$ cat config.mk
export PLATFORM = ihp-sg13g2
export DESIGN_NAME = pipeline_ctrl
export DESIGN_NICKNAME = d
export VERILOG_FILES = /design/src/rtl/cpu_types_pkg.sv /design/src/rtl/hazard_detect.sv /design/src/rtl/pipeline_ctrl.sv
export SDC_FILE = /design/constraint.sdc
export NUM_CORES = 1
export LEC_CHECK = 0
export ABC_AREA = 1
export ABC_CLOCK_PERIOD_IN_PS = 5200
export BUFFER_PORTS_ARGS = -buffer_cell sg13g2_buf_2
export CAP_MARGIN = 20
export CORE_AREA = 18 18 134 137
export CTS_CLUSTER_DIAMETER = 60
export CTS_CLUSTER_SIZE = 7
export DETAILED_ROUTE_END_ITERATION = 10
export DIE_AREA = 0 0 152 155
export HOLD_SLACK_MARGIN = 0.02
export PLACE_DENSITY = 0.56
export RECOVER_POWER = 100
export SYNTH_ARGS = -nofsm -noshare
export SYNTH_HDL_FRONTEND = slang
export SYNTH_HIERARCHICAL = 1
export SYNTH_SLANG_ARGS = --single-unit
$ cat constraint.sdc
create_clock -name CLK -period 5.2 [get_ports CLK]
set_input_delay 0.52 -clock CLK [delete_from_list [all_inputs] [get_ports CLK]]
set_output_delay 0.52 -clock CLK [all_outputs]
set_load 0.02 [all_outputs]
$ cat src/rtl/cpu_types_pkg.sv
// Shared CPU types: register index and pipeline controller FSM state.
package cpu_types_pkg;

  typedef logic [4:0] regbits_t;

  typedef enum logic [1:0] {
    RUN,
    DWAIT,
    DRAIN,
    HALTED
  } pctrl_state_t;

endpackage

$ cat src/rtl/hazard_detect.sv
// Load-use hazard detection between the EX-stage load and the ID-stage sources.
module hazard_detect
  import cpu_types_pkg::*;
(
  input  logic     idex_MemToReg,
  input  regbits_t idex_writeReg,
  input  regbits_t ifid_rs,
  input  regbits_t ifid_rt,
  output logic     lu
);

  // $zero is never a real dependency.
  always_comb begin
    lu = idex_MemToReg && (idex_writeReg != '0) &&
         ((idex_writeReg == ifid_rs) || (idex_writeReg == ifid_rt));
  end

endmodule

$ cat src/rtl/pipeline_ctrl.sv
// Pipeline hazard/sequencing controller: latch enables and flushes, halt FSM and
// saturating stall/flush counters.
module pipeline_ctrl
  import cpu_types_pkg::*;
#(
  parameter int unsigned CNT_W = 16
) (
  input  logic             CLK,
  input  logic             nRST,
  input  logic             ihit,
  input  logic             dhit,
  input  logic             mem_dREN,
  input  logic             mem_dWEN,
  input  logic             mem_branch_taken,
  input  logic             id_jump,
  input  logic             idex_MemToReg,
  input  regbits_t         idex_writeReg,
  input  regbits_t         ifid_rs,
  input  regbits_t         ifid_rt,
  input  logic             mem_halt,
  input  logic             wb_halt,
  output logic             pc_wen,
  output logic             ifid_wen,
  output logic             idex_wen,
  output logic             exmem_wen,
  output logic             memwb_wen,
  output logic             ifid_flush,
  output logic             idex_flush,
  output logic             exmem_flush,
  output logic             memwb_flush,
  output logic             halted,
  output logic [CNT_W-1:0] stall_cnt,
  output logic [CNT_W-1:0] flush_cnt
);

  pctrl_state_t state, next_state;
  logic         dstall;
  logic         lu;
  logic         stall_evt;
  logic         flush_evt;

  hazard_detect u_hazard_detect (
    .idex_MemToReg (idex_MemToReg),
    .idex_writeReg (idex_writeReg),
    .ifid_rs       (ifid_rs),
    .ifid_rt       (ifid_rt),
    .lu            (lu)
  );

  assign dstall = (mem_dREN | mem_dWEN) & ~dhit;

  always_ff @(posedge CLK or negedge nRST) begin
    if (!nRST) begin
      state <= RUN;
    end else begin
      state <= next_state;
    end
  end

  // DWAIT is left in the dhit cycle, which is then treated exactly like RUN.
  always_comb begin
    next_state = state;
    unique case (state)
      RUN, DWAIT: begin
        if (dstall)        next_state = DWAIT;
        else if (mem_halt) next_state = DRAIN;
        else               next_state = RUN;
      end
      DRAIN: begin
        if (dstall)       next_state = DWAIT;
        else if (wb_halt) next_state = HALTED;
      end
      HALTED:  next_state = HALTED;
      default: next_state = RUN;
    endcase
  end

  always_comb begin
    pc_wen      = ihit;
    ifid_wen    = 1'b1;
    idex_wen    = 1'b1;
    exmem_wen   = 1'b1;
    memwb_wen   = 1'b1;
    ifid_flush  = 1'b0;
    idex_flush  = 1'b0;
    exmem_flush = 1'b0;
    memwb_flush = 1'b0;
    halted      = 1'b0;
    stall_evt   = 1'b0;
    flush_evt   = 1'b0;
    if (state == HALTED) begin
      pc_wen    = 1'b0;
      ifid_wen  = 1'b0;
      idex_wen  = 1'b0;
      exmem_wen = 1'b0;
      memwb_wen = 1'b0;
      halted    = 1'b1;
    end else if (dstall) begin
      // Freeze everything up to EX/MEM and push a bubble into WB.
      pc_wen      = 1'b0;
      ifid_wen    = 1'b0;
      idex_wen    = 1'b0;
      exmem_wen   = 1'b0;
      memwb_flush = 1'b1;
      stall_evt   = 1'b1;
    end else if ((state == DRAIN) || mem_halt) begin
      pc_wen      = 1'b0;
      ifid_flush  = 1'b1;
      idex_flush  = 1'b1;
      exmem_flush = 1'b1;
    end else if (mem_branch_taken) begin
      pc_wen      = 1'b1;
      ifid_flush  = 1'b1;
      idex_flush  = 1'b1;
      exmem_flush = 1'b1;
      flush_evt   = 1'b1;
    end else if (lu) begin
      pc_wen     = 1'b0;
      ifid_wen   = 1'b0;
      idex_flush = 1'b1;
    end else if (id_jump) begin
      pc_wen     = 1'b1;
      ifid_flush = 1'b1;
      flush_evt  = 1'b1;
    end else if (!ihit) begin
      pc_wen     = 1'b0;
      ifid_flush = 1'b1;
    end
  end

  always_ff @(posedge CLK or negedge nRST) begin
    if (!nRST) begin
      stall_cnt <= '0;
      flush_cnt <= '0;
    end else begin
      if (stall_evt && (stall_cnt != '1)) stall_cnt <= stall_cnt + CNT_W'(1);
      if (flush_evt && (flush_cnt != '1)) flush_cnt <= flush_cnt + CNT_W'(1);
    end
  end

endmodule
Word level (Yosys, flattened, before mapping)
Cells that the tools add are included.
- register bits after elaboration: 34
- input bits: 26
- output and inout port bits: 42
- word-level logic and storage cells: 70
- $add $sub $neg: 2
- eq/ne operators: 8
- multiplexer cells: 45
- bitwise gates (word level): 3
- reductions and logical operators: 9
- operators by type and width (operator ; number):
    $mux 1 ; 40
    $add 16x1->16 const B ; 2
    $ne 16x16->1 const B ; 2
    $eq 5x5->1 ; 2
    $mux 2 ; 4
    $pmux 2 s3 ; 1
    $reduce_bool 5->1 ; 1
    $eq 2x2->1 const B ; 2
    $logic_and 1x1->1 ; 4
    $ne 3x3->1 const B ; 1
    $eq 2x1->1 const B ; 1
    $logic_not 2->1 ; 1
    $logic_or 1x1->1 ; 2
    $reduce_or 2->1 ; 1
    $and 1x1->1 ; 1
    $not 1->1 ; 1
    $or 1x1->1 ; 1

Logic depth before layout (Yosys ltp)
Gate-level depths: netlist (run 1).
- depth after elaboration: 9
- mapped depth: 15
- mapped depth without buffers: 14

By module
The synthesis (run 1) kept the hierarchy.
- by module, submodules not included (module ; instances ; cells an instance ; area each (sq um) ; sequential area each (sq um)):
    pipeline_ctrl ; 1 ; 237 ; 3621.5 ; 1665.6
    hazard_detect ; 1 ; 30 ; 284.9 ; 0.0

Worst setup path before layout (run 1)
OpenSTA, ideal clock, no wires.
- path type: input -> output
- start: input mem_dWEN
- end: output ifid_flush
- arrival: 1.307 ns
- data required time: 4.680 ns
- slack: 3.373 ns
- cell stages on the path: 7
- path buffers: 0
- path through: inv_1 a21oi_1 nor2_1 inv_1 nor2_1 inv_1 o21ai_1
- word-level cells in the longest chain between the ends: 4
- RTL lines (what ; line ; text):
    from (decl) ; pipeline_ctrl.sv:13 ; input logic mem_dWEN,
    $or 1x1->1 ; pipeline_ctrl.sv:50 ; assign dstall = (mem_dREN | mem_dWEN) & ~dhit;
    $and 1x1->1 ; pipeline_ctrl.sv:50 ;
    $mux 1 ; pipeline_ctrl.sv:98 ; end else if (dstall) begin
    $mux 1 ; pipeline_ctrl.sv:91 ; if (state == HALTED) begin
    to (decl) ; pipeline_ctrl.sv:27 ; output logic ifid_flush,
Every way passes these cells.

Worst setup path after layout (run 1)
- start: register stall_cnt[0]
- end: register stall_cnt[6]
- word-level cells in the longest chain between the ends: 2
- elaborated cells between the ends (all ways): 3
- classes of those cells: add/sub (1); eq/ne (1); reduce/logical (1)
- RTL lines (what ; line ; text):
    from (decl) ; pipeline_ctrl.sv:32 ; output logic [CNT_W-1:0] stall_cnt,
    from (signal assigned) ; pipeline_ctrl.sv:136 ; if (stall_evt && (stall_cnt != '1)) stall_cnt <= stall_cnt + CNT_W'(1);
    parallel branches: the longest is 2 deep, another holds $add 16x1->16 ; -- ;
Parallel ways; which one is timed is not known.
A chain may end at the register's enable or synchronous reset.

==> results of run 1 <==
## cell usage after synthesis
cell and instances:
nor2b_2 5, nor2_1 18, nor3_1 5, a21oi_1 9
o21ai_1 6, a21oi_2 1, nand4_1 3, dfrbpq_1 34
inv_2 6, buf_8 1, nor2b_1 10, xnor2_1 16
buf_1 1, nor3_2 3, inv_1 19, nand2_2 26
nand2b_1 2, nand3b_1 1, buf_4 6, nand3_1 50
nor2_2 2, nand2_1 32, xor2_1 11
## layout by cell type (no fill, tap or decap), types with 15 or more instances in the layout
master	instances
buf_1	57
nand3_1	50
nand2_1	41
dfrbpq_1	34
inv_1	26
buf_2	25
nor2_1	19
nand2_2	17
xnor2_1	16
nor2b_1	15
## layout make-up
type | instances | area share (%)
Multi-Input combinational cell | 200 | 42.01
Sequential cell | 34 | 36.94
Timing Repair Buffer | 82 | 14.21
Inverter | 25 | 3.219
Clock buffer | 9 | 2.897
Clock inverter | 6 | 0.7243
## worst min-delay path, stage by stage, from the launching register on
cell and delay [ps]:
dfrbpq_1 190, nand3_1 50, nand2_1 40
## cell families (layout without fill, tap and decap cells)
family,after synthesis,in the layout,share of synthesized area [%]
DFF,34,34,42.64
buffers and inverters,33,122,6.781
AOI/OAI and AO/OA,16,16,3.855
and+or+nand+nor,157,157,36.69
xor gates and xnor gates,27,27,10.03
## metrics by stage
step	std cells	instance area (sq um)	utilization [%]	setup WS [ps]
after floorplan	267	3906	-	3373
after global placement	341	4505	33.24	3002
after detailed placement	341	4505	33.24	2955
after CTS	356	4668	34.44	2938
after global routing	356	4509	33.26	2331
final	356	4509	33.26	2610
## layer usage
metal / part of all wire (%) / wire length [um]
Metal2: 60 / 4684
Metal3: 40 / 3138
Metal4: 0.61 / 48
Metal5: 0 / 0
## power groups by stage
| stage | logic (uW) | clock network [uW] | registers [uW] |
|---|---|---|---|
| floorplan | 86.4 | 0 | 434 |
| global placement | 160 | 0 | 421 |
| detailed placement | 161 | 0 | 422 |
| CTS | 162 | 138 | 418 |
| global route | 162 | 149 | 419 |
| finish | 145 | 134 | 415 |
## registers in the layout, summed over array words and instances (netlist names)
signal     flops
state          2
stall_cnt     16
flush_cnt     16
## final timing paths
kind,startpoint,slack (ps),cells after the start,endpoint
setup / recovery,stall_cnt[0],2610,10,stall_cnt[6]
hold / removal,stall_cnt[8],310,2,stall_cnt[8]
setup reg to reg,stall_cnt[0],2610,10,stall_cnt[6]
hold reg to reg,stall_cnt[8],310,2,stall_cnt[8]
max in group asynchronous,nRST,4080,3,flush_cnt[1]
min in group asynchronous,nRST,560,1,stall_cnt[4]
==> qor.txt, run 1 <==
Status: completed
CP Data Required Time: 5310 ps
Switching Fraction: 25.66%
Maximum clock frequency: 0.3862 GHz
Die Ht: 155 um
Most used cell, CP: nor3_1
Max-fanout violation count: 0
Die W: 152 um
Total Wirelength: 7871 um
Root buf cell: buf_4
Reg area: 1666 sq um
Syn avg cell area: 14.63 sq um
Netlist Area Pre-Place: 3906 sq um
DR vias: 1902
# resized after CTS: 0
Synth warn: 4
Final ANT Viol Nets: 0
Maximum clock path buffer count: 2
Overall Global Routing Usage: 4.879%
Arrival @ worst endpoint: 2700 ps
Share of cells above drive strength 1: 16.01%
H-tree depth: 3
Area of the multi-input gates: 1894 sq um
Metal3 Use GR: 7.254%
GPL Wtd Cong: 0.4831
FP Rows: 31
Clock share of power: 19.3%
IO buf count: 67
Syn Nets: 293
Sequential share of power: 59.9%
CP peak stage delay: 360 ps
Worst Hold Class: reg -> reg
Fillers: 947
First-pass GRT wire length: 13000 um
Synth Register Bits: 34
DR DRC count: 0
Vias/cell: 5.343
Initial antenna violation count: 0
PwrDens: 153.8 nW/um^2
Yosys top cell by area: dfrbpq_1
Crit path kind: reg -> reg
Distinct cells, synth: 23
Max cap viols: 0
Tightest hold margin: 307.8 ps
Area of the die: 23560 sq um
Gr busiest metal: Metal2
Clock transition at path regs: 40 ps
Rel. slew slack: 86.25%
Slew @ Worst Pin: 344.7 ps
Clock latency on the worst-skew pair: 230 ps
Combinational power share: 20.9%
CTS Buf Count: 9
Critical Path Sink Type: flop
Ant diodes: 0
DRT Pass-1 Iters: 4
Global routing usage on Metal4: 0%
Post-synthesis cell count: 267
Critical Path, Cell by Cell: nand2_1, nor3_1, nand4_1, nor3_1, nand4_1, nor3_1, nand3_1, buf_1, nand3_1, nand2_1
Max-slew violation count: 0
Top cells by area, synth: dfrbpq_1 (43%), nand3_1 (12%), nand2_2 (7.2%), nand2_1 (5.9%), xnor2_1 (5.9%)
Postcts setup bufs: 0
Crit-path slowest cell: nor3_1
CTS Sinks: 34
Largest net degree at the start of global routing: 9
Critical path startpoint category: flop
Overall power: 693.5 uW
Period minus WS final: 2590 ps
CTS tree: done
Setup repair after global routing missed its margin: no
I/O Pins: 68
Area Growth Syn to Fin: 15.42%
DPL Wire Length: 6491 um
Initial Util: 28.82%
Worst-path fanout max: 8
Avg WL per Cell: 22.11 um
Finish-stage setup viols: 0
Post-synth top area share: 42.64%
1st-iter DRT viols: 48
P_leak: 0.5743 uW
Hold Fails Final Rpt: 0
Metal2 Use GR: 13.04%
Psw: 177.9 uW
Crit path max-delay family: simple AND/OR/NAND/NOR gates
Core area: 13560 sq um
Crit path buf inv count: 1
Tcrit/Tclk final: 49.80%
Sequential share of the synthesized area: 42.64%
Vias in the first global route: 2037
GR Overflow Total: 0
Hold buffers post-CTS: 0
Tapcell Cnt: 0
Final Skew: 6.241 ps
Internal: 515.0 uW
Setup_tns: 0 ps
Final nets: 378
VDD IR-drop max: 1.125 mV
Power figures use the tool's default switching activity.
==> run 2: changes to the inputs <==
ABC_CLOCK_PERIOD_IN_PS = 2650   (was 5200)
clock period = 2.65 ns   (was 5.2 ns; I/O delays follow)
==> run 2 against run 1 <==
Against the previous run:
- non-clock buffer count up 1
- global-route usage up 0.089 points
- clock skew up 1.1 ps
- total power up 98%
- sequential power up 98%
- final cell count up 0.28%
- cell area up 0.93%
==> qor.txt, run 2 (same netlist as run 1, synthesis figures left out) <==
Vias/cell: 5.426 (+1.6%)
FP Rows: 31 (unchanged)
GPL Wtd Cong: 0.4763 (-1.4%)
Critical path startpoint category: flop
Hold path cells: 3 (+1)
VDD IR-drop max: 4.830 mV (+330%)
DPL Wire Length: 6479 um (-0.19%)
Reg-to-Reg Start: stall_cnt[0]
Setup repair after global routing missed its margin: no
Die Ht: 155 um (unchanged)
CP Data Required Time: 2760 ps (-2550 ps)
First-pass GRT wire length: 13030 um (+0.28%)
Die W: 152 um (unchanged)
Post-route worst setup slack: 356.6 ps (-2254 ps)
Hold buffers post-CTS: 0 (unchanged)
Vias in the first global route: 2024 (-0.64%)
Root buf cell: buf_4
Period minus WS final: 2293 ps (-296.2 ps)
Clock latency on the worst-skew pair: 230 ps (about the same)
Max-fanout violation count: 0 (unchanged)
Internal: 1014 uW (+97%)
P_leak: 0.5727 uW (-0.29%)
Largest net degree at the start of global routing: 9 (unchanged)
CTS tree: done
Total Wirelength: 8074 um (+2.6%)
Postcts setup bufs: 0 (unchanged)
Psw: 358.0 uW (+100%)
Ant diodes: 0 (unchanged)
DR DRC count: 0 (unchanged)
Core area: 13560 sq um (unchanged)
Final ANT Viol Nets: 0 (unchanged)
Status: completed
I/O Pins: 68 (unchanged)
Rel. slew slack: 85.79% (-0.46 points)
Clock share of power: 19.1% (-0.2 points)
Max cap viols: 0 (unchanged)
DRT Pass-1 Iters: 6 (+2)
Arrival @ worst endpoint: 2410 ps (-290 ps)
DR vias: 1937 (+1.8%)
IO buf count: 67 (unchanged)
R2r setup slk: 360 ps (-2250 ps)
Initial Util: 28.82% (unchanged)
Maximum clock path buffer count: 2 (unchanged)
Final Skew: 7.369 ps (+1.128 ps)
Setup slack at placement: 505.3 ps (-2449 ps)
Avg WL per Cell: 22.62 um (+2.3%)
Slew @ Worst Pin: 356.3 ps (+11.57 ps)
Sequential share of power: 59.8% (about the same)
Maximum clock frequency: 0.4360 GHz (+13%)
CTS Buf Count: 9 (unchanged)
Top flop regs: flush_cnt (16), stall_cnt (16), state (2)
GR Overflow Total: 0 (unchanged)
Combinational power share: 21.2% (+0.3 points)
Cells on worst reg2reg path: 10 (unchanged)
1st-iter DRT viols: 68 (+42%)
Tapcell Cnt: 0 (unchanged)
Initial antenna violation count: 0 (unchanged)
Overall Global Routing Usage: 4.968% (+0.089 points)
Commonest non-fill, non-tap cell in the layout: buf_1
Finished Layout Cells: 357 (+0.28%)
Final nets: 379 (+0.26%)
Worst Hold Launch: mem_halt
Area of the die: 23560 sq um (unchanged)
End of the worst hold path: state[1]
Critical Path Sink Type: flop
Worst Hold Class: in -> reg
# resized after CTS: 0 (unchanged)
Worst-path fanout max: 6 (-2)
PwrDens: 301.6 nW/um^2 (+96%)
Most frequent cells in the layout: buf_1 (59), nand3_1 (50), nand2_1 (39)
Crit path kind: reg -> reg
Switching Fraction: 26.09% (+0.43 points)
H-tree depth: 3 (unchanged)
Tcrit/Tclk final: 86.54% (+37 points)
CTS Sinks: 34 (unchanged)
Placed Cells incl. Taps: 342 (+0.29%)
Clock transition at path regs: 40 ps (about the same)
Finish-stage setup viols: 0 (unchanged)
Hold Fails Final Rpt: 0 (unchanged)
Post-route cell area: 4551 sq um (+0.93%)
Area Growth Syn to Fin: 16.49%
Max-slew violation count: 0 (unchanged)
Setup_tns: 0 ps (unchanged)
Share of cells above drive strength 1: 18.21% (+2.2 points)
Area of placed instances: 4512 sq um (+0.16%)
Reg-to-Reg End: stall_cnt[10]
==> run 2: cell count changes in the layout (fill, tap and decap cells not counted) <==
| cell | change |
|---|---|
| inv_2 | +1 |
| buf_1 | +2 |
| nor3_2 | +1 |
| nor2b_1 | -4 |
| nor2b_2 | +4 |
| a21oi_2 | +1 |
| buf_2 | -1 |
| nor3_1 | -1 |
| a21oi_1 | -1 |
| nand2_2 | +2 |
| nand2_1 | -2 |
| inv_1 | -1 |
==> run 2: routing by layer <==
metal / up-vias / global-route usage [%] / wire (um)
Metal1: 1068 / - / -
Metal2: 841 / 13.18 / 4680
Metal3: 28 / 7.459 / 3272
Metal4: 0 / 0 / 121
Metal5: - / 0 / 0
==> run 2: critical path, cell delays in order (launching register included) <==
cell and delay, ps:
dfrbpq_1 240, nand2_2 90, nor3_2 180, nand4_1 230, nor3_1 350, nand4_1 280
nor3_1 220, nand3_1 280, buf_1 170, nand3_1 60, nand2_1 50
==> run 2: worst max path at each step <==
stage | endpoint | slack, ps | startpoint | cells after the start
2_1_floorplan | flush_cnt[9] | 890 | flush_cnt[1] | 15
3_3_place_gp | flush_cnt[8] | 480 | flush_cnt[1] | 15
3_5_place_dp | flush_cnt[0] | 510 | flush_cnt[1] | 15
4_1_cts | flush_cnt[0] | 490 | flush_cnt[1] | 15
5_1_grt | stall_cnt[11] | 130 | stall_cnt[0] | 11
6_report | stall_cnt[10] | 360 | stall_cnt[0] | 10
==> run 2: through the flow <==
stage,util (%),hold slack [ps],total power [uW]
final,33.57,226.4,1372
after global routing,33.57,220.8,1450
after CTS,34.49,220.3,1409
after detailed placement,33.29,300.5,1145
after global placement,33.29,299.2,1143
after floorplan,-,321.2,1021
==> run 2: power by group through the flow <==
| stage | clock network, uW | logic, uW | registers [uW] |
|---|---|---|---|
| after global placement | 0 | 315 | 828 |
| after CTS | 271 | 318 | 821 |
| after detailed placement | 0 | 316 | 829 |
| final | 262 | 290 | 820 |
| after global routing | 299 | 324 | 827 |
| after floorplan | 0 | 169 | 851 |
==> run 2: layout make-up <==
| class | count | area (sq um) |
|---|---|---|
| clock inverters | 6 | 32.66 |
| repair buffers | 83 | 645.9 |
| fillers | 939 | 9005 |
| clock buffers | 9 | 130.6 |
| flip-flops and latches | 34 | 1666 |
| multi-input cells | 200 | 1929 |
| inverters | 25 | 147.0 |
==> run 3: changes to the inputs <==
CTS_BUF_LIST = sg13g2_buf_8   (was unset)
==> run 3 against run 2 <==
Against the previous run:
- wire length rose by 0.43%
- via count rose by 0.36%
- non-clock buffer count did not move
- fmax rose by 0.60%
- count of clock-buffer cells in the layout did not move
- total power rose by 11%
- critical path type unchanged
==> qor.txt, run 3 (same netlist as run 1, synthesis figures left out) <==
Status: completed
H-tree depth: 3 (unchanged)
CTS Sinks: 34 (unchanged)
IO buf count: 67 (unchanged)
CTS Buf Count: 9 (unchanged)
Finish-stage setup viols: 0 (unchanged)
Setup_tns: 0 ps (unchanged)
Worst Hold Class: in -> reg
Hold buffers post-CTS: 0 (unchanged)
Area Growth Syn to Fin: 18.58%
Tcrit/Tclk final: 86.03% (-0.52 points)
Tightest hold margin: 283.4 ps (+57.04 ps)
Area of placed instances: 4512 sq um (unchanged)
Post-route cell area: 4632 sq um (+1.8%)
DR DRC count: 0 (unchanged)
Top flop regs: flush_cnt (16), stall_cnt (16), state (2)
DR vias: 1944 (+0.36%)
FP Rows: 31 (unchanged)
Maximum clock frequency: 0.4387 GHz (+0.60%)
Maximum clock path buffer count: 2 (unchanged)
Initial Util: 28.82% (unchanged)
Arrival @ worst endpoint: 2330 ps (-80 ps)
PwrDens: 328.2 nW/um^2 (+8.8%)
Fillers: 929 (-1.1%)
Die W: 152 um (unchanged)
Final Skew: 4.347 ps (-3.022 ps)
Period minus WS final: 2280 ps (-13.71 ps)
Worst Hold Launch: mem_halt
Crit path capture: stall_cnt[10]
Vias/cell: 5.445 (+0.36%)
Share of cells above drive strength 1: 18.21% (unchanged)
Commonest non-fill, non-tap cell in the layout: buf_1
CP Data Required Time: 2700 ps (-60 ps)
Setup repair after global routing missed its margin: no
Die Ht: 155 um (unchanged)
Sequential share of power: 54.2% (-5.6 points)
Critical Path, Cell by Cell: nand2_2, nor3_2, nand4_1, nor3_1, nand4_1, nor3_1, nand3_1, buf_1, nand3_1, nand2_1
Critical path startpoint category: flop
Worst-path fanout max: 6 (unchanged)
Post-route worst setup slack: 370.3 ps (+13.72 ps)
R2r setup slk: 370 ps (about the same)
Max-fanout violation count: 0 (unchanged)
VDD IR-drop max: 5.778 mV (+20%)
GPL Wtd Cong: 0.4763 (unchanged)
Ant diodes: 0 (unchanged)
1st-iter DRT viols: 59 (-13%)
DPL Wire Length: 6479 um (unchanged)
Crit path kind: reg -> reg
Setup slack at placement: 505.3 ps (unchanged)
Critical Path Start: stall_cnt[0]
CTS tree: done
Clock latency on the worst-skew pair: 170 ps (-60 ps)
Total Wirelength: 8109 um (+0.43%)
Area of the die: 23560 sq um (unchanged)
I/O Pins: 68 (unchanged)
Tapcell Cnt: 0 (unchanged)
Core area: 13560 sq um (unchanged)
P_leak: 0.5711 uW (-0.27%)
Reg-to-Reg Start: stall_cnt[0]
Most frequent cells in the layout: buf_1 (59), nand3_1 (50), nand2_1 (39)
Clock transition at path regs: 30 ps (about the same)
Root buf cell: buf_8
DRT Pass-1 Iters: 4 (-2)
First-pass GRT wire length: 13050 um (+0.16%)
Max cap viols: 0 (unchanged)
Final ANT Viol Nets: 0 (unchanged)
Initial antenna violation count: 0 (unchanged)
Psw: 379.1 uW (+5.9%)
Overall Global Routing Usage: 4.972% (about the same)
Largest net degree at the start of global routing: 9 (unchanged)
Internal: 1141 uW (+13%)
GR Overflow Total: 0 (unchanged)
# resized after CTS: 0 (unchanged)
Final nets: 379 (unchanged)
Vias in the first global route: 2030 (+0.30%)
Clock share of power: 26.7% (+7.6 points)
Critical Path Sink Type: flop
Reg-to-Reg End: stall_cnt[10]
Cells on worst reg2reg path: 10 (unchanged)
Crit-path slowest cell: nor3_1
Postcts setup bufs: 0 (unchanged)
Rel. slew slack: 85.82% (about the same)
Hold Fails Final Rpt: 0 (unchanged)
CP peak stage delay: 350 ps (about the same)
Combinational power share: 19.1% (-2.1 points)
Slew @ Worst Pin: 355.5 ps (-0.8407 ps)
Avg WL per Cell: 22.71 um (+0.43%)
Max-slew violation count: 0 (unchanged)
Switching Fraction: 24.93% (-1.2 points)
==> run 3: changes by cell type in the layout (fill, tap and decap cells not counted) <==
cell / previous run / this run
buf_8: 0 / 9
buf_4: 9 / 0
==> run 3: worst max-delay path, delay by kind of cell, from the launching register on <==
kind	cells	cell delay [ps]
buffers and inverters	1	170
AND/OR/NAND/NOR	9	1750
flip-flops	1	230
==> run 3: layout make-up <==
class                   count  area [sq um]  area share (%)
multi-input cells         200          1929           41.64
flip-flops and latches     34          1666           35.96
repair buffers             83         645.9           13.94
clock buffers               9         212.3           4.583
inverters                  25         147.0           3.173
clock inverters             6         32.66          0.7051
==> run 3: per-layer routing <==
| metal | part of all wire, % | vias to the layer above | routed length, um | track usage, % |
|---|---|---|---|---|
| Metal1 | - | 1071 | - | - |
| Metal2 | 58 | 852 | 4698 | 12.85 |
| Metal3 | 41 | 21 | 3339 | 7.723 |
| Metal4 | 0.86 | 0 | 70 | 0 |
| Metal5 | 0 | - | 0 | 0 |
==> run 3: worst min-delay path by stage <==
stage	endpoint	slack, ps	cells after the start
after floorplan	state[1]	320	2
after global placement	flush_cnt[15]	300	2
after detailed placement	flush_cnt[15]	300	2
after CTS	state[1]	280	3
after global routing	state[1]	290	3
final	state[1]	280	3
==> run 3: power groups by stage <==
stage          logic [uW]  registers (uW)  clock network, uW
6_report              291             823                406
5_1_grt               324             830                448
4_1_cts               318             824                418
3_5_place_dp          316             829                  0
3_3_place_gp          315             828                  0
2_1_floorplan         169             851                  0
==> run 3: through the flow <==
step	power (uW)	instances	utilization [%]
after global placement	1143	342	33.29
final	1520	357	34.17
after detailed placement	1145	342	33.29
after global routing	1602	357	34.17
after floorplan	1021	267	-
after CTS	1560	357	35.10
